--- config.mk ---
export PLATFORM = asap7
export DESIGN_NAME = calendar_date_counter
export DESIGN_NICKNAME = d
export VERILOG_FILES = /design/src/rtl/calendar_date_counter.sv
export SDC_FILE = /design/constraint.sdc
export NUM_CORES = 1
export LEC_CHECK = 0
export CELL_PAD_IN_SITES_DETAIL_PLACEMENT = 2
export CELL_PAD_IN_SITES_GLOBAL_PLACEMENT = 2
export CORE_MARGIN = 1.5
export CORE_UTILIZATION = 45
export CORNER = BC
export DETAILED_ROUTE_END_ITERATION = 12
export DONT_BUFFER_PORTS = 1
export PLACE_DENSITY_LB_ADDON = 0.1
export RECOVER_POWER = 25
export SYNTH_ARGS = -nofsm -noshare
export SYNTH_HDL_FRONTEND = slang
export SYNTH_SLANG_ARGS = --single-unit
--- constraint.sdc ---
# times in ps, capacitances in fF
create_clock -name clk -period 800 [get_ports clk]
set_input_delay 80 -clock clk [delete_from_list [all_inputs] [get_ports clk]]
set_output_delay 80 -clock clk [all_outputs]
set_load 1 [all_outputs]
--- src/rtl/calendar_date_counter.sv ---
// Day/month/year BCD calendar that advances one day per tick.
// Also accepts a validated date-set request through a valid/ready handshake.
module calendar_date_counter #(
    parameter int          LEAP_MODE  = 1,
    parameter logic [15:0] RESET_YEAR = 16'h2000
) (
    input  logic        clk,
    input  logic        rst_n,
    input  logic        tick,
    input  logic        set_valid,
    output logic        set_ready,
    input  logic [7:0]  set_day,
    input  logic [7:0]  set_mon,
    input  logic [15:0] set_year,
    output logic        set_err,
    output logic [7:0]  day_bcd,
    output logic [7:0]  mon_bcd,
    output logic [15:0] year_bcd,
    output logic [7:0]  dim_bcd,
    output logic        leap,
    output logic        new_month,
    output logic        new_year,
    output logic        year_wrap
);

    typedef enum logic {IDLE, CHECK} state_t;

    state_t state, state_nxt;

    logic [7:0]  cap_day, cap_mon;
    logic [15:0] cap_year;
    logic        pend;
    logic        apply;

    logic [7:0]  nxt_day, nxt_mon, nxt_dim;
    logic [15:0] nxt_year;
    logic        nxt_leap;
    logic        roll_m, roll_y, wrap;

    logic        cap_leap;
    logic [7:0]  cap_dim;
    logic        set_ok;

    // A two-digit BCD value 10T+U is divisible by 4 iff (2*T[0] + U) mod 4 == 0.
    function automatic logic div4(input logic [7:0] b);
        logic [1:0] s;
        s = {b[4], 1'b0} + b[1:0];
        return s == 2'b00;
    endfunction

    function automatic logic is_leap(input logic [15:0] y);
        if (LEAP_MODE == 0) return div4(y[7:0]);
        if (y[7:0] == 8'h00) return div4(y[15:8]);
        return div4(y[7:0]);
    endfunction

    function automatic logic [7:0] dim_of(input logic [7:0] m, input logic lp);
        logic [7:0] r;
        r = 8'h31;
        case (m)
            8'h02:                      r = lp ? 8'h29 : 8'h28;
            8'h04, 8'h06, 8'h09, 8'h11: r = 8'h30;
            default:                    r = 8'h31;
        endcase
        return r;
    endfunction

    function automatic logic [7:0] bcd_inc8(input logic [7:0] v);
        if (v[3:0] == 4'd9) return {v[7:4] + 4'd1, 4'd0};
        return {v[7:4], v[3:0] + 4'd1};
    endfunction

    function automatic logic [15:0] bcd_inc16(input logic [15:0] y);
        logic [15:0] r;
        logic        c;
        r = y;
        c = 1'b1;
        for (int i = 0; i < 4; i++) begin
            if (c) begin
                if (y[i*4 +: 4] == 4'd9) begin
                    r[i*4 +: 4] = 4'd0;
                end else begin
                    r[i*4 +: 4] = y[i*4 +: 4] + 4'd1;
                    c = 1'b0;
                end
            end
        end
        return r;
    endfunction

    function automatic logic nib_ok(input logic [31:0] v);
        logic ok;
        ok = 1'b1;
        for (int i = 0; i < 8; i++) begin
            if (v[i*4 +: 4] > 4'd9) ok = 1'b0;
        end
        return ok;
    endfunction

    assign set_ready = (state == IDLE);
    assign apply     = tick | pend;

    always_comb begin
        state_nxt = state;
        case (state)
            IDLE:    if (set_valid) state_nxt = CHECK;
            CHECK:   state_nxt = IDLE;
            default: state_nxt = IDLE;
        endcase
    end

    always_comb begin
        roll_m   = (day_bcd == dim_bcd);
        roll_y   = roll_m && (mon_bcd == 8'h12);
        wrap     = roll_y && (year_bcd == 16'h9999);
        nxt_day  = bcd_inc8(day_bcd);
        nxt_mon  = mon_bcd;
        nxt_year = year_bcd;
        if (roll_m) begin
            nxt_day = 8'h01;
            if (roll_y) begin
                nxt_mon  = 8'h01;
                nxt_year = bcd_inc16(year_bcd);
            end else begin
                nxt_mon = bcd_inc8(mon_bcd);
            end
        end
        nxt_leap = is_leap(nxt_year);
        nxt_dim  = dim_of(nxt_mon, nxt_leap);
    end

    // Nibble check first so the numeric range compares are valid BCD compares.
    always_comb begin
        cap_leap = is_leap(cap_year);
        cap_dim  = dim_of(cap_mon, cap_leap);
        set_ok   = nib_ok({cap_day, cap_mon, cap_year})
                 && (cap_mon >= 8'h01) && (cap_mon <= 8'h12)
                 && (cap_day >= 8'h01) && (cap_day <= cap_dim);
    end

    always_ff @(posedge clk or negedge rst_n) begin
        if (!rst_n) begin
            state     <= IDLE;
            day_bcd   <= 8'h01;
            mon_bcd   <= 8'h01;
            year_bcd  <= RESET_YEAR;
            dim_bcd   <= 8'h31;
            leap      <= is_leap(RESET_YEAR);
            cap_day   <= 8'h00;
            cap_mon   <= 8'h00;
            cap_year  <= 16'h0000;
            pend      <= 1'b0;
            set_err   <= 1'b0;
            new_month <= 1'b0;
            new_year  <= 1'b0;
            year_wrap <= 1'b0;
        end else begin
            state     <= state_nxt;
            set_err   <= 1'b0;
            new_month <= 1'b0;
            new_year  <= 1'b0;
            year_wrap <= 1'b0;
            if (state == IDLE) begin
                pend <= 1'b0;
                if (set_valid) begin
                    cap_day  <= set_day;
                    cap_mon  <= set_mon;
                    cap_year <= set_year;
                end
                if (apply) begin
                    day_bcd   <= nxt_day;
                    mon_bcd   <= nxt_mon;
                    year_bcd  <= nxt_year;
                    dim_bcd   <= nxt_dim;
                    leap      <= nxt_leap;
                    new_month <= roll_m;
                    new_year  <= roll_y;
                    year_wrap <= wrap;
                end
            end else begin
                if (tick) pend <= 1'b1;
                if (set_ok) begin
                    day_bcd  <= cap_day;
                    mon_bcd  <= cap_mon;
                    year_bcd <= cap_year;
                    dim_bcd  <= cap_dim;
                    leap     <= cap_leap;
                end else begin
                    set_err <= 1'b1;
                end
            end
        end
    end

endmodule

==> metrics.md, run 1 <==
| Metric | Value |
|---|---|
| Outcome | `finished clean` |
| Post-cts resize count | `0` |
| Core area | `164 µm²` |
| Final ANT Viol Nets | `0` |
| Adder-cell share of the synthesized area | `0` |
| CP cell instances | `AND4x2 -> NAND3x1 -> AO21x2 -> AO31x2 -> AO21x1 -> AO32x1 -> OA211x2 -> AOI22x1` |
| Final worst-path cycle share | `0.435` |
| Post-CTS Setup Bufs | `0` |
| DR vias/cell | `7.93` |
| Pwr Total | `495 µW` |
| Wire length per cell | `2.76 µm` |
| Worst hold path type | `in2async` |
| Deepest clock path buffer count | `2` |
| F_max | `2870 MHz` |
| Row count | `47` |
| Most used routing layer | `M2` |
| Data arrival time of the worst path | `381 ps` |
| Pin count of the biggest net entering global routing | `75` |
| Post-synthesis cell count | `565` |
| First-pass iteration count of the detailed router | `4` |
| Max_slew headroom | `0.258` |
| GR Layer Usage M3 | `0.170` |
| Switching Fraction | `0.405` |
| CP top delay family | `compound AO/OA/AOI/OAI gates` |
| Root Buffer | `BUFx4` |
| Top_reg_cell synth | `DFFASRHQNx1` |
| CTS buffer count | `9` |
| RePlAce Congestion | `0.602` |
| H-tree levels | `3` |
| Die Area | `254 µm²` |
| Dpl hpwl | `1460 µm` |
| RSZ-0062 raised after global routing | `no` |
| Count of different cell masters after synthesis | `45` |
| Final Slew Violations | `0` |
| Final hold vios | `0` |
| Ports | `82` |
| Final setup viols | `0` |
| GRT overflow | `0` |
| First-pass GRT wire length | `2980 µm` |
| Ys Warns | `1` |
| Placed Area | `77.9 µm²` |
| Die Span Y | `15.9 µm` |
| Clock skew | `3.36 ps` |
| Worst-Skew Late Latency | `48 ps` |
| Drt total wl | `1960 µm` |
| GRT Total Usage | `0.0938` |
| Power per cell area | `6200 nW/µm²` |
| DRT iter0 DRCs | `171` |
| CP endpoint kind | `flop` |
| M2 GRT Util | `0.233` |
| DIE WIDTH | `15.9 µm` |
| Peak VDD IR | `1.49 mV` |
| Clk pwr share | `0.218` |
| Crit path kind | `reg2reg` |
| LEAKAGE | `0.0377 µW` |
| Avg Inst Size Synth | `0.133 µm²` |
| Peak fanout along the critical path | `30` |
| CP peak stage delay | `76 ps` |
| Worst path slowest cell | `AO32x1` |
| Vias | `5,644` |
| Layout cell share with drive strength beyond 1 | `0.199` |
| # DRC | `0` |
| Post-CTS Hold Buffers | `0` |
| Nets | `649` |
| Ys async rst share | `1.00` |
| Slew @ Worst Pin | `238 ps` |
| XOR/XNOR share of the synthesized area | `0.0345` |
| Final worst path period need | `348 ps` |
| Starting Density | `0.459` |
| Synth-to-layout area growth | `6.21%` |
| Max Cap Violations | `0` |
| GRT M4 Usage | `0.0347` |
| Sequential share of power | `0.402` |
| Buffers added on ports | `0` |
| CTS tree | `built` |
| Simple-gate share of the synthesized area | `0.255` |
| Synthesized flop and latch total | `74` |
| Worst EP required | `833 ps` |
| Vias in the first global route | `5,278` |
| Design Area, Final | `79.8 µm²` |
| Fin Setup TNS | `0 ps` |
| Worst Setup Start Kind | `flop` |
| Mapped Area | `75.2 µm²` |
| Compound-Gate Fraction of Synth Area | `0.254` |
| Crit path buffers/inverters | `0` |
| Largest family of logic cells by synthesized area | `simple AND/OR/NAND/NOR gates` |
| Seq/Total Area, Yosys | `0.373` |
| Reg clk slew, reported paths | `18 ps` |
| Clock sink total | `74` |
| Gate power share | `0.380` |
| Inserted Diodes | `0` |
| Internal | `295 µW` |
| P_sw | `201 µW` |
==> sequential cells by signal (all words and copies together) (netlist names) <==
register and flops:
leap 1, new_year 1, year_wrap 1, mon_bcd 8
cap_year 16, cap_day 8, day_bcd 8, year_bcd 16
set_err 1, new_month 1, cap_mon 8, state 1
dim_bcd 3, pend 1
==> power groups by stage <==
stage | Sequential [µW] | Clock, µW | Combinational [µW]
after floorplan | 182 | 0 | 189
after global placement | 200 | 0 | 186
after detailed placement | 202 | 0 | 188
after CTS | 199 | 109 | 189
after global routing | 202 | 113 | 198
final | 199 | 108 | 188
==> cells by family after synthesis <==
kind of cell           count (synthesis)
AND/OR/NAND/NOR                      200
AO/OA/AOI/OAI                        172
buffers and inverters                101
flip-flops                            74
XOR/XNOR                              16
other                                  2
==> worst reg2reg max path: stages (launching register included) <==
cell and delay (ps):
DFFASRHQNx1 62, AND4x2 39, NAND3x1 15, AO21x2 26, AO31x2 17, AO21x1 19
AO32x1 76, OA211x2 69, AOI22x1 11
==> area by class of cell <==
cell class,count,area (µm²)
repair buffers,1,0.0875
clock inverters,3,0.219
flip-flops and latches,74,28.1
tie cells,79,3.46
clock buffers,13,1.74
inverters,60,2.68
fillers,1110,84.0
well taps,94,2.74
multi-input cells,388,40.9
==> metal layers <==
layer  vias up  wire [µm]
M7           -          0
M6           0          0
M1        2027          -
M4          57        194
M5           0         69
M3         332        870
M2        3228        827
==> through the flow <==
step	cells	worst slack (ps)	hold WS [ps]	util
2_1_floorplan	642	539	38.0	-
3_3_place_gp	696	465	41.6	0.475
3_5_place_dp	696	459	41.5	0.475
4_1_cts	712	456	12.6	0.487
5_1_grt	712	444	10.3	0.487
6_report	712	452	15.0	0.487
==> worst paths after layout <==
path	slack (ps)	from	to	cells after the start
worst max-delay path	452	cap_mon[2]$_DFFE_PN0P_	dim_bcd[0]$_DFFE_PN1P_	8
worst min-delay path	15	rst_n	day_bcd[5]$_DFFE_PN0P_	0
worst max register to register	452	cap_mon[2]$_DFFE_PN0P_	dim_bcd[0]$_DFFE_PN1P_	8
worst min register to register	42	leap$_DFFE_PN1P_	leap$_DFFE_PN1P_	1
max in group asynchronous	721	rst_n	year_bcd[13]$_DFFE_PN1P_	0
min in group clk	31	set_year[13]	cap_year[13]$_DFFE_PN0P_	1
==> cells in the final DEF, fill, tap and decap left out, types with 4 or more instances in the layout <==
cell type,instances
DFFASRHQNx1,74
XNOR2x2,10
NOR2x1,32
AOI21x1,6
NAND3x1,5
OAI22x1,6
BUFx4,9
OR5x1,4
AND3x1,37
AO22x1,11
NAND2x1,26
AND5x1,7
AND4x1,23
OR3x1,22
TIELOx1,4
TIEHIx1,75
AND2x2,17
OAI21x1,14
OA211x2,19
OR4x1,13
OA21x2,28
XOR2x2,4
INVx2,4
AO21x2,4
INVx1,56
AO32x1,5
OR2x2,8
AO21x1,64
==> cell usage after synthesis (all sizes together) (3+ instances only) <==
master / count / area share
DFFASRHQN: 74 / 0.37
AO21: 68 / 0.080
INV: 60 / 0.036
BUF: 41 / 0.046
AND3: 37 / 0.043
NOR2: 32 / 0.037
OA21: 28 / 0.038
NAND2: 26 / 0.030
AND4: 24 / 0.033
OR3: 23 / 0.027
OA211: 19 / 0.029
AND2: 17 / 0.020
OAI21: 14 / 0.022
OR4: 13 / 0.018
XNOR2: 12 / 0.026
AO22: 11 / 0.019
AND5: 8 / 0.015
OR2: 8 / 0.0093
AOI21: 6 / 0.0093
OAI22: 6 / 0.012
AO32: 5 / 0.0078
NAND3: 5 / 0.011
OR5: 4 / 0.0062
XOR2: 4 / 0.0085
AO221: 3 / 0.0058
AO31: 3 / 0.0093
NOR3: 3 / 0.0064
(Power assumes the default switching activity.)
==> run 2, diff against run 1 <==
--- a/config.mk
+++ b/config.mk
@@ -8,7 +8,7 @@
 export CELL_PAD_IN_SITES_DETAIL_PLACEMENT = 2
 export CELL_PAD_IN_SITES_GLOBAL_PLACEMENT = 2
 export CORE_MARGIN = 1.5
-export CORE_UTILIZATION = 45
+export CORE_UTILIZATION = 42
 export CORNER = BC
 export DETAILED_ROUTE_END_ITERATION = 12
 export DONT_BUFFER_PORTS = 1
==> constraint.sdc (replaced) <==
# times in ps, capacitances in fF
create_clock -name clk -period 340 [get_ports clk]
set_input_delay 34 -clock clk [delete_from_list [all_inputs] [get_ports clk]]
set_output_delay 34 -clock clk [all_outputs]
set_load 1 [all_outputs]
==> run 2 against run 1 <==
- sequential power increased by 130%
- non-clock buffer count increased by 77
- wire length increased by 12%
- via count increased by 8.6%
- combinational power increased to 2.6 times the previous value
- clock skew increased by 0.23 ps
- highest routed layer unchanged
==> metrics.md, run 2 (synthesis results as in run 1) <==
| Metric | Value |
|---|---|
| Outcome | `finished clean` |
| # DRC | `0 (unchanged)` |
| M4 WL | `186 µm (-4.1%)` |
| Place WS | `43.9 ps (-415 ps)` |
| CP Capture Point | `year_bcd[5]$_DFFE_PN0P_` |
| Commonest non-fill, non-tap cell in the layout | `TIEHIx1` |
| RSZ-0062 raised after global routing | `no` |
| Die Span Y | `16.4 µm (+2.9%)` |
| Worst Setup SP | `cap_mon[3]$_DFFE_PN0P_` |
| DRT iter0 DRCs | `230 (+35%)` |
| Deepest clock path buffer count | `2 (unchanged)` |
| Most frequent cells in the layout | `75 x TIEHIx1, 74 x DFFASRHQNx1, 67 x BUFx2` |
| Fin Setup TNS | `0 ps (unchanged)` |
| Final ANT Viol Nets | `0 (unchanged)` |
| Peak fanout along the critical path | `17 (-43%)` |
| Data arrival time of the worst path | `337 ps (-43 ps)` |
| Worst hold path type | `in2reg` |
| Worst Setup Start Kind | `flop` |
| FF-to-FF path depth | `9 (+1)` |
| Peak VDD IR | `2.80 mV (+88%)` |
| Final worst-path cycle share | `0.889 (+0.455)` |
| GRT Total Usage | `0.0995 (+0.00566)` |
| Root Buffer | `BUFx4` |
| Post-CTS Hold Buffers | `66 (+66)` |
| Starting Density | `0.426 (-0.0330)` |
| Row count | `49 (+4.3%)` |
| Pin count of the biggest net entering global routing | `75 (unchanged)` |
| Worst EP required | `375 ps (-458 ps)` |
| Largest registers | `cap_year: 16 flops, year_bcd: 16 flops` |
| Reg clk slew, reported paths | `18 ps (about the same)` |
| # fillers | `1,215 (+9.5%)` |
| Register area | `28.1 µm² (unchanged)` |
| Buffers added on ports | `0 (unchanged)` |
| H-tree levels | `3 (unchanged)` |
| M2 Wirelength | `853 µm (+3.1%)` |
| Slew @ Worst Pin | `273 ps (+35.7 ps)` |
| Post-CTS Setup Bufs | `0 (unchanged)` |
| Pwr Total | `1210 µW (+140%)` |
| Power per cell area | `14,100 nW/µm² (+130%)` |
| Multi-input logic area | `40.9 µm² (unchanged)` |
| Worst R2R Setup Slack | `38 ps (-415 ps)` |
| First-pass iteration count of the detailed router | `4 (unchanged)` |
| Nets | `726 (+12%)` |
| CTS tree | `built` |
| Crit path kind | `reg2reg` |
| Vias | `6,132 (+8.6%)` |
| Final Slew Violations | `0 (unchanged)` |
| Synth-to-layout area growth | `14.2%` |
| Core area | `176 µm² (+7.7%)` |
| DIE WIDTH | `16.4 µm (+2.9%)` |
| Vias in the first global route | `5,817 (+10%)` |
| Clock skew | `3.59 ps (+0.235 ps)` |
| Inserted Diodes | `0 (unchanged)` |
| Worst r2r src | `cap_mon[3]$_DFFE_PN0P_` |
| LEAKAGE | `0.0416 µW (+10%)` |
| F_max | `3310 MHz (+15%)` |
| Final worst path period need | `302 ps (-45.4 ps)` |
| Die Area | `268 µm² (+5.8%)` |
| Max Cap Violations | `0 (unchanged)` |
| Reg-to-reg endpoint | `year_bcd[5]$_DFFE_PN0P_` |
| Setup ws final | `37.6 ps (-415 ps)` |
| Dpl hpwl | `1550 µm (+6.6%)` |
| CP endpoint kind | `flop` |
| Layout cell share with drive strength beyond 1 | `0.288 (+0.0887)` |
| Clock sink total | `74 (unchanged)` |
| Max_slew headroom | `0.146 (-0.112)` |
| Final setup viols | `0 (unchanged)` |
| Drt total wl | `2190 µm (+12%)` |
| Ports | `82 (unchanged)` |
| RePlAce Congestion | `0.558 (-7.2%)` |
| First-pass GRT wire length | `3360 µm (+13%)` |
| CTS buffer count | `9 (unchanged)` |
| DR vias/cell | `7.73 (-2.5%)` |
| Worst-Skew Late Latency | `49 ps (about the same)` |
| Final hold vios | `0 (unchanged)` |
| GRT overflow | `0 (unchanged)` |
| WL M3 | `1100 µm (+26%)` |
| Wire length per cell | `2.77 µm (+0.36%)` |
-- run 2: worst max-delay path, stage by stage (launching register included) --
cell,delay (ps)
DFFASRHQNx1,63
XOR2x2,32
AND4x1,29
OA222x2,28
OR3x1,14
AND2x2,16
OA31x2,41
BUFx6f,26
AO21x1,15
AO22x1,16
-- run 2: layer usage --
layer	share of wire	global-route usage	vias to the layer above
M4	0.085	0.0275	58
M5	0.025	0.0216	0
M7	0	0	-
M6	0	0	0
M3	0.50	0.205	367
M1	-	-	2183
M2	0.39	0.229	3524
-- run 2: cell type report --
class,instances,area share
clock buffers,13,0.0195
clock inverters,3,0.00272
inverters,60,0.0313
multi-input cells,388,0.476
flip-flops and latches,74,0.327
well taps,98,0.0333
tie cells,79,0.0403
repair buffers,78,0.0702
-- run 2: through the flow --
step | std cells | hold slack [ps] | area [µm²] | util
2_1_floorplan | 642 | 8.21 | 78.5 | -
3_3_place_gp | 710 | 25.0 | 79.0 | 0.448
3_5_place_dp | 710 | 20.2 | 79.0 | 0.448
4_1_cts | 792 | 0.470 | 85.9 | 0.487
5_1_grt | 793 | 0.968 | 85.8 | 0.486
6_report | 793 | 3.52 | 85.8 | 0.486
-- run 2: how the worst min path moves through the flow --
stage | to | start | depth (start not counted) | slack, ps
floorplan | day_bcd[0]$_DFFE_PN1P_ | rst_n | 0 | 8
global placement | cap_day[1]$_DFFE_PN0P_ | rst_n | 0 | 25
detailed placement | day_bcd[7]$_DFFE_PN0P_ | rst_n | 0 | 20
CTS | day_bcd[7]$_DFFE_PN0P_ | rst_n | 2 | 0.5
global route | pend$_DFFE_PN0P_ | tick | 3 | 1
finish | pend$_DFFE_PN0P_ | tick | 3 | 4
-- run 2: report_power, final --
part           internal (µW)  total [µW]  switching, µW
combinational            228         494            266
sequential               356         462            106
clock                    127         250            123
total                    711        1210            495
==> run 3, diff against run 2 <==
==> constraint.sdc (replaced) <==
# times in ps, capacitances in fF
create_clock -name clk -period 310 [get_ports clk]
set_input_delay 31 -clock clk [delete_from_list [all_inputs] [get_ports clk]]
set_output_delay 31 -clock clk [all_outputs]
set_load 1 [all_outputs]
==> run 3 against run 2 <==
- non-clock buffer count grew 16
- critical path depth unchanged
- clock power is 4% higher
- first-iteration DRC count down 8.7%
- total power rose by 10%
- core utilization grew 0.69 points
- cell count up 1.9%
- highest routed layer unchanged
==> metrics.md, run 3 (synthesis results as in run 1) <==
| Metric | Value |
|---|---|
| Ports | `82 (unchanged)` |
| # placed instances | `725 (+2.1%)` |
| Most frequent cells in the layout | `75 x TIEHIx1, 74 x DFFASRHQNx1, 71 x BUFx2` |
| GRT Total Usage | `0.104 (+0.00407)` |
| RSZ-0062 raised after global routing | `no` |
| Pin count of the biggest net entering global routing | `75 (unchanged)` |
| Commonest non-fill, non-tap cell in the layout | `TIEHIx1` |
| Final ANT Viol Nets | `0 (unchanged)` |
| DR vias/cell | `7.75 (+0.26%)` |
| Hold WS | `3.71 ps (+0.188 ps)` |
| Data arrival time of the worst path | `337 ps (about the same)` |
| DRT iter0 DRCs | `210 (-8.7%)` |
| Layout cell share with drive strength beyond 1 | `0.303 (+0.0150)` |
| Worst path slowest cell | `AO32x1` |
| # DRC | `0 (unchanged)` |
| F_max | `3320 MHz (+0.42%)` |
| Layout Utilization | `0.493 (+0.00694)` |
| Peak VDD IR | `3.11 mV (+11%)` |
| CP endpoint kind | `flop` |
| Clock sink total | `74 (unchanged)` |
| Vias | `6,264 (+2.2%)` |
| Inserted Diodes | `0 (unchanged)` |
| Largest registers | `cap_year: 16 flops, year_bcd: 16 flops` |
| CTS tree | `built` |
| Max Cap Violations | `0 (unchanged)` |
| Gate power share | `0.433 (+0.023)` |
| H-tree levels | `3 (unchanged)` |
| CTS buffer count | `9 (unchanged)` |
| Vias in the first global route | `5,965 (+2.5%)` |
| Clock skew | `3.63 ps (+0.0395 ps)` |
| GRT overflow | `0 (unchanged)` |
| Worst EP required | `346 ps (-29 ps)` |
| RePlAce Congestion | `0.568 (+1.6%)` |
| Synth-to-layout area growth | `15.8%` |
| Final hold vios | `0 (unchanged)` |
| Row count | `49 (unchanged)` |
| Internal | `784 µW (+10%)` |
| Die Span Y | `16.4 µm (unchanged)` |
| Switching Fraction | `0.410 (about the same)` |
| First-pass GRT wire length | `3460 µm (+2.9%)` |
| Outcome | `finished clean` |
| Fin Setup TNS | `0 ps (unchanged)` |
| Worst-Skew Late Latency | `49 ps (about the same)` |
| # fillers | `1,207 (-0.66%)` |
| Multi-input logic area | `40.9 µm² (unchanged)` |
| Peak fanout along the critical path | `16 (-1)` |
| Reg clk slew, reported paths | `19 ps (about the same)` |
| Deepest clock path buffer count | `2 (unchanged)` |
| CP top delay family | `compound AO/OA/AOI/OAI gates` |
| Max_slew headroom | `0.121 (-0.0255)` |
| Final worst-path cycle share | `0.971 (+0.0820)` |
| Wire length per cell | `2.82 µm (+1.9%)` |
| P_sw | `545 µW (+10%)` |
| Clk pwr share | `0.195 (-0.012)` |
| Core area | `176 µm² (unchanged)` |
| DIE WIDTH | `16.4 µm (unchanged)` |
| Final setup viols | `0 (unchanged)` |
| Worst hold path type | `in2reg` |
| First-pass iteration count of the detailed router | `4 (unchanged)` |
| Register area | `28.1 µm² (unchanged)` |
| Final Slew Violations | `0 (unchanged)` |
| Crit path buffers/inverters | `1 (unchanged)` |
| Die Area | `268 µm² (unchanged)` |
| LEAKAGE | `0.0426 µW (+2.4%)` |
| Power per cell area | `15,300 nW/µm² (+8.6%)` |
| CP cell instances | `AND3x1 -> AND5x1 -> AO21x2 -> AND3x1 -> AO21x1 -> AO32x1 -> BUFx6f -> OA21x2 -> AO21x1` |
| Slew @ Worst Pin | `281 ps (+8.15 ps)` |
| CP peak stage delay | `52 ps (-11 ps)` |
| Dpl hpwl | `1580 µm (+1.5%)` |
| Buffers added on ports | `0 (unchanged)` |
| Final worst path period need | `301 ps (-1.26 ps)` |
| Root Buffer | `BUFx4` |
| Drt total wl | `2280 µm (+3.9%)` |
| Nets | `742 (+2.2%)` |
| Crit path kind | `reg2reg` |
| Worst Setup Start Kind | `flop` |
| Finished Layout Cells | `808 (+1.9%)` |
| Sequential share of power | `0.372 (-0.011)` |
| Starting Density | `0.426 (unchanged)` |
==> run 3: cell count changes in the layout (fill, tap and decap cells not counted) <==
cell and delta:
BUFx3 +14, BUFx6f +1, BUFx2 +4, INVx3 -2, BUFx8 -3, BUFx12 +1
==> run 3: final cells by class <==
| type | count | area share |
|---|---|---|
| inverters | 60 | 0.0308 |
| well taps | 98 | 0.0328 |
| tie cells | 79 | 0.0397 |
| clock inverters | 1 | 0.00100 |
| flip-flops and latches | 74 | 0.322 |
| multi-input cells | 388 | 0.469 |
| repair buffers | 94 | 0.0857 |
| clock buffers | 14 | 0.0184 |
==> run 3: path summary, 6_finish.rpt <==
| check | startpoint | endpoint | slack, ps | depth (start not counted) |
|---|---|---|---|---|
| max in group asynchronous | rst_n | leap$_DFFE_PN1P_ | 154 | 3 |
| max | cap_mon[7]$_DFFE_PN0P_ | year_bcd[0]$_DFFE_PN0P_ | 9 | 9 |
| min in group asynchronous | rst_n | day_bcd[7]$_DFFE_PN0P_ | 52 | 3 |
| max reg2reg | cap_mon[7]$_DFFE_PN0P_ | year_bcd[0]$_DFFE_PN0P_ | 9 | 9 |
| min reg2reg | leap$_DFFE_PN1P_ | leap$_DFFE_PN1P_ | 42 | 1 |
| min | set_valid | cap_day[1]$_DFFE_PN0P_ | 4 | 3 |
==> run 3: metal layers <==
metal | up-vias | GRT usage | part of all wire | wire length, µm
M1 | 2213 | - | - | -
M2 | 3600 | 0.229 | 0.38 | 856
M3 | 393 | 0.219 | 0.51 | 1150
M7 | - | 0 | 0 | 0
M5 | 0 | 0.0199 | 0.026 | 60
M4 | 58 | 0.0346 | 0.091 | 208
M6 | 0 | 0 | 0 | 0
==> run 3: worst reg2reg max path, stage by stage (launching register included) <==
cell	delay (ps)
DFFASRHQNx1	50
AND3x1	37
AND5x1	36
AO21x2	16
AND3x1	23
AO21x1	19
AO32x1	52
BUFx6f	29
OA21x2	16
AO21x1	11
==> run 3: metrics by stage <==
step | setup slack [ps] | cell area, µm² | power (µW)
after floorplan | 49.1 | 78.5 | 959
after global placement | 18.7 | 80.4 | 1030
after detailed placement | 12.5 | 80.4 | 1040
after CTS | 9.34 | 87.1 | 1330
after global routing | 0.127 | 87.1 | 1370
final | 8.87 | 87.1 | 1330
==> run 3: power groups by stage <==
stage          clock, µW  combinational (µW)  sequential [µW]
2_1_floorplan          0                 489              471
3_3_place_gp           0                 531              498
3_5_place_dp           0                 538              500
4_1_cts              261                 575              492
5_1_grt              271                 603              500
6_report             260                 576              494
==> run 3: repair_timing <==
| item | 4_1_cts | 5_1_grt |
|---|---|---|
| hold buffers | 67 | 1 |
| setup buffers | 0 | 0 |
| endpoints found under the hold margin | 107 | 11 |
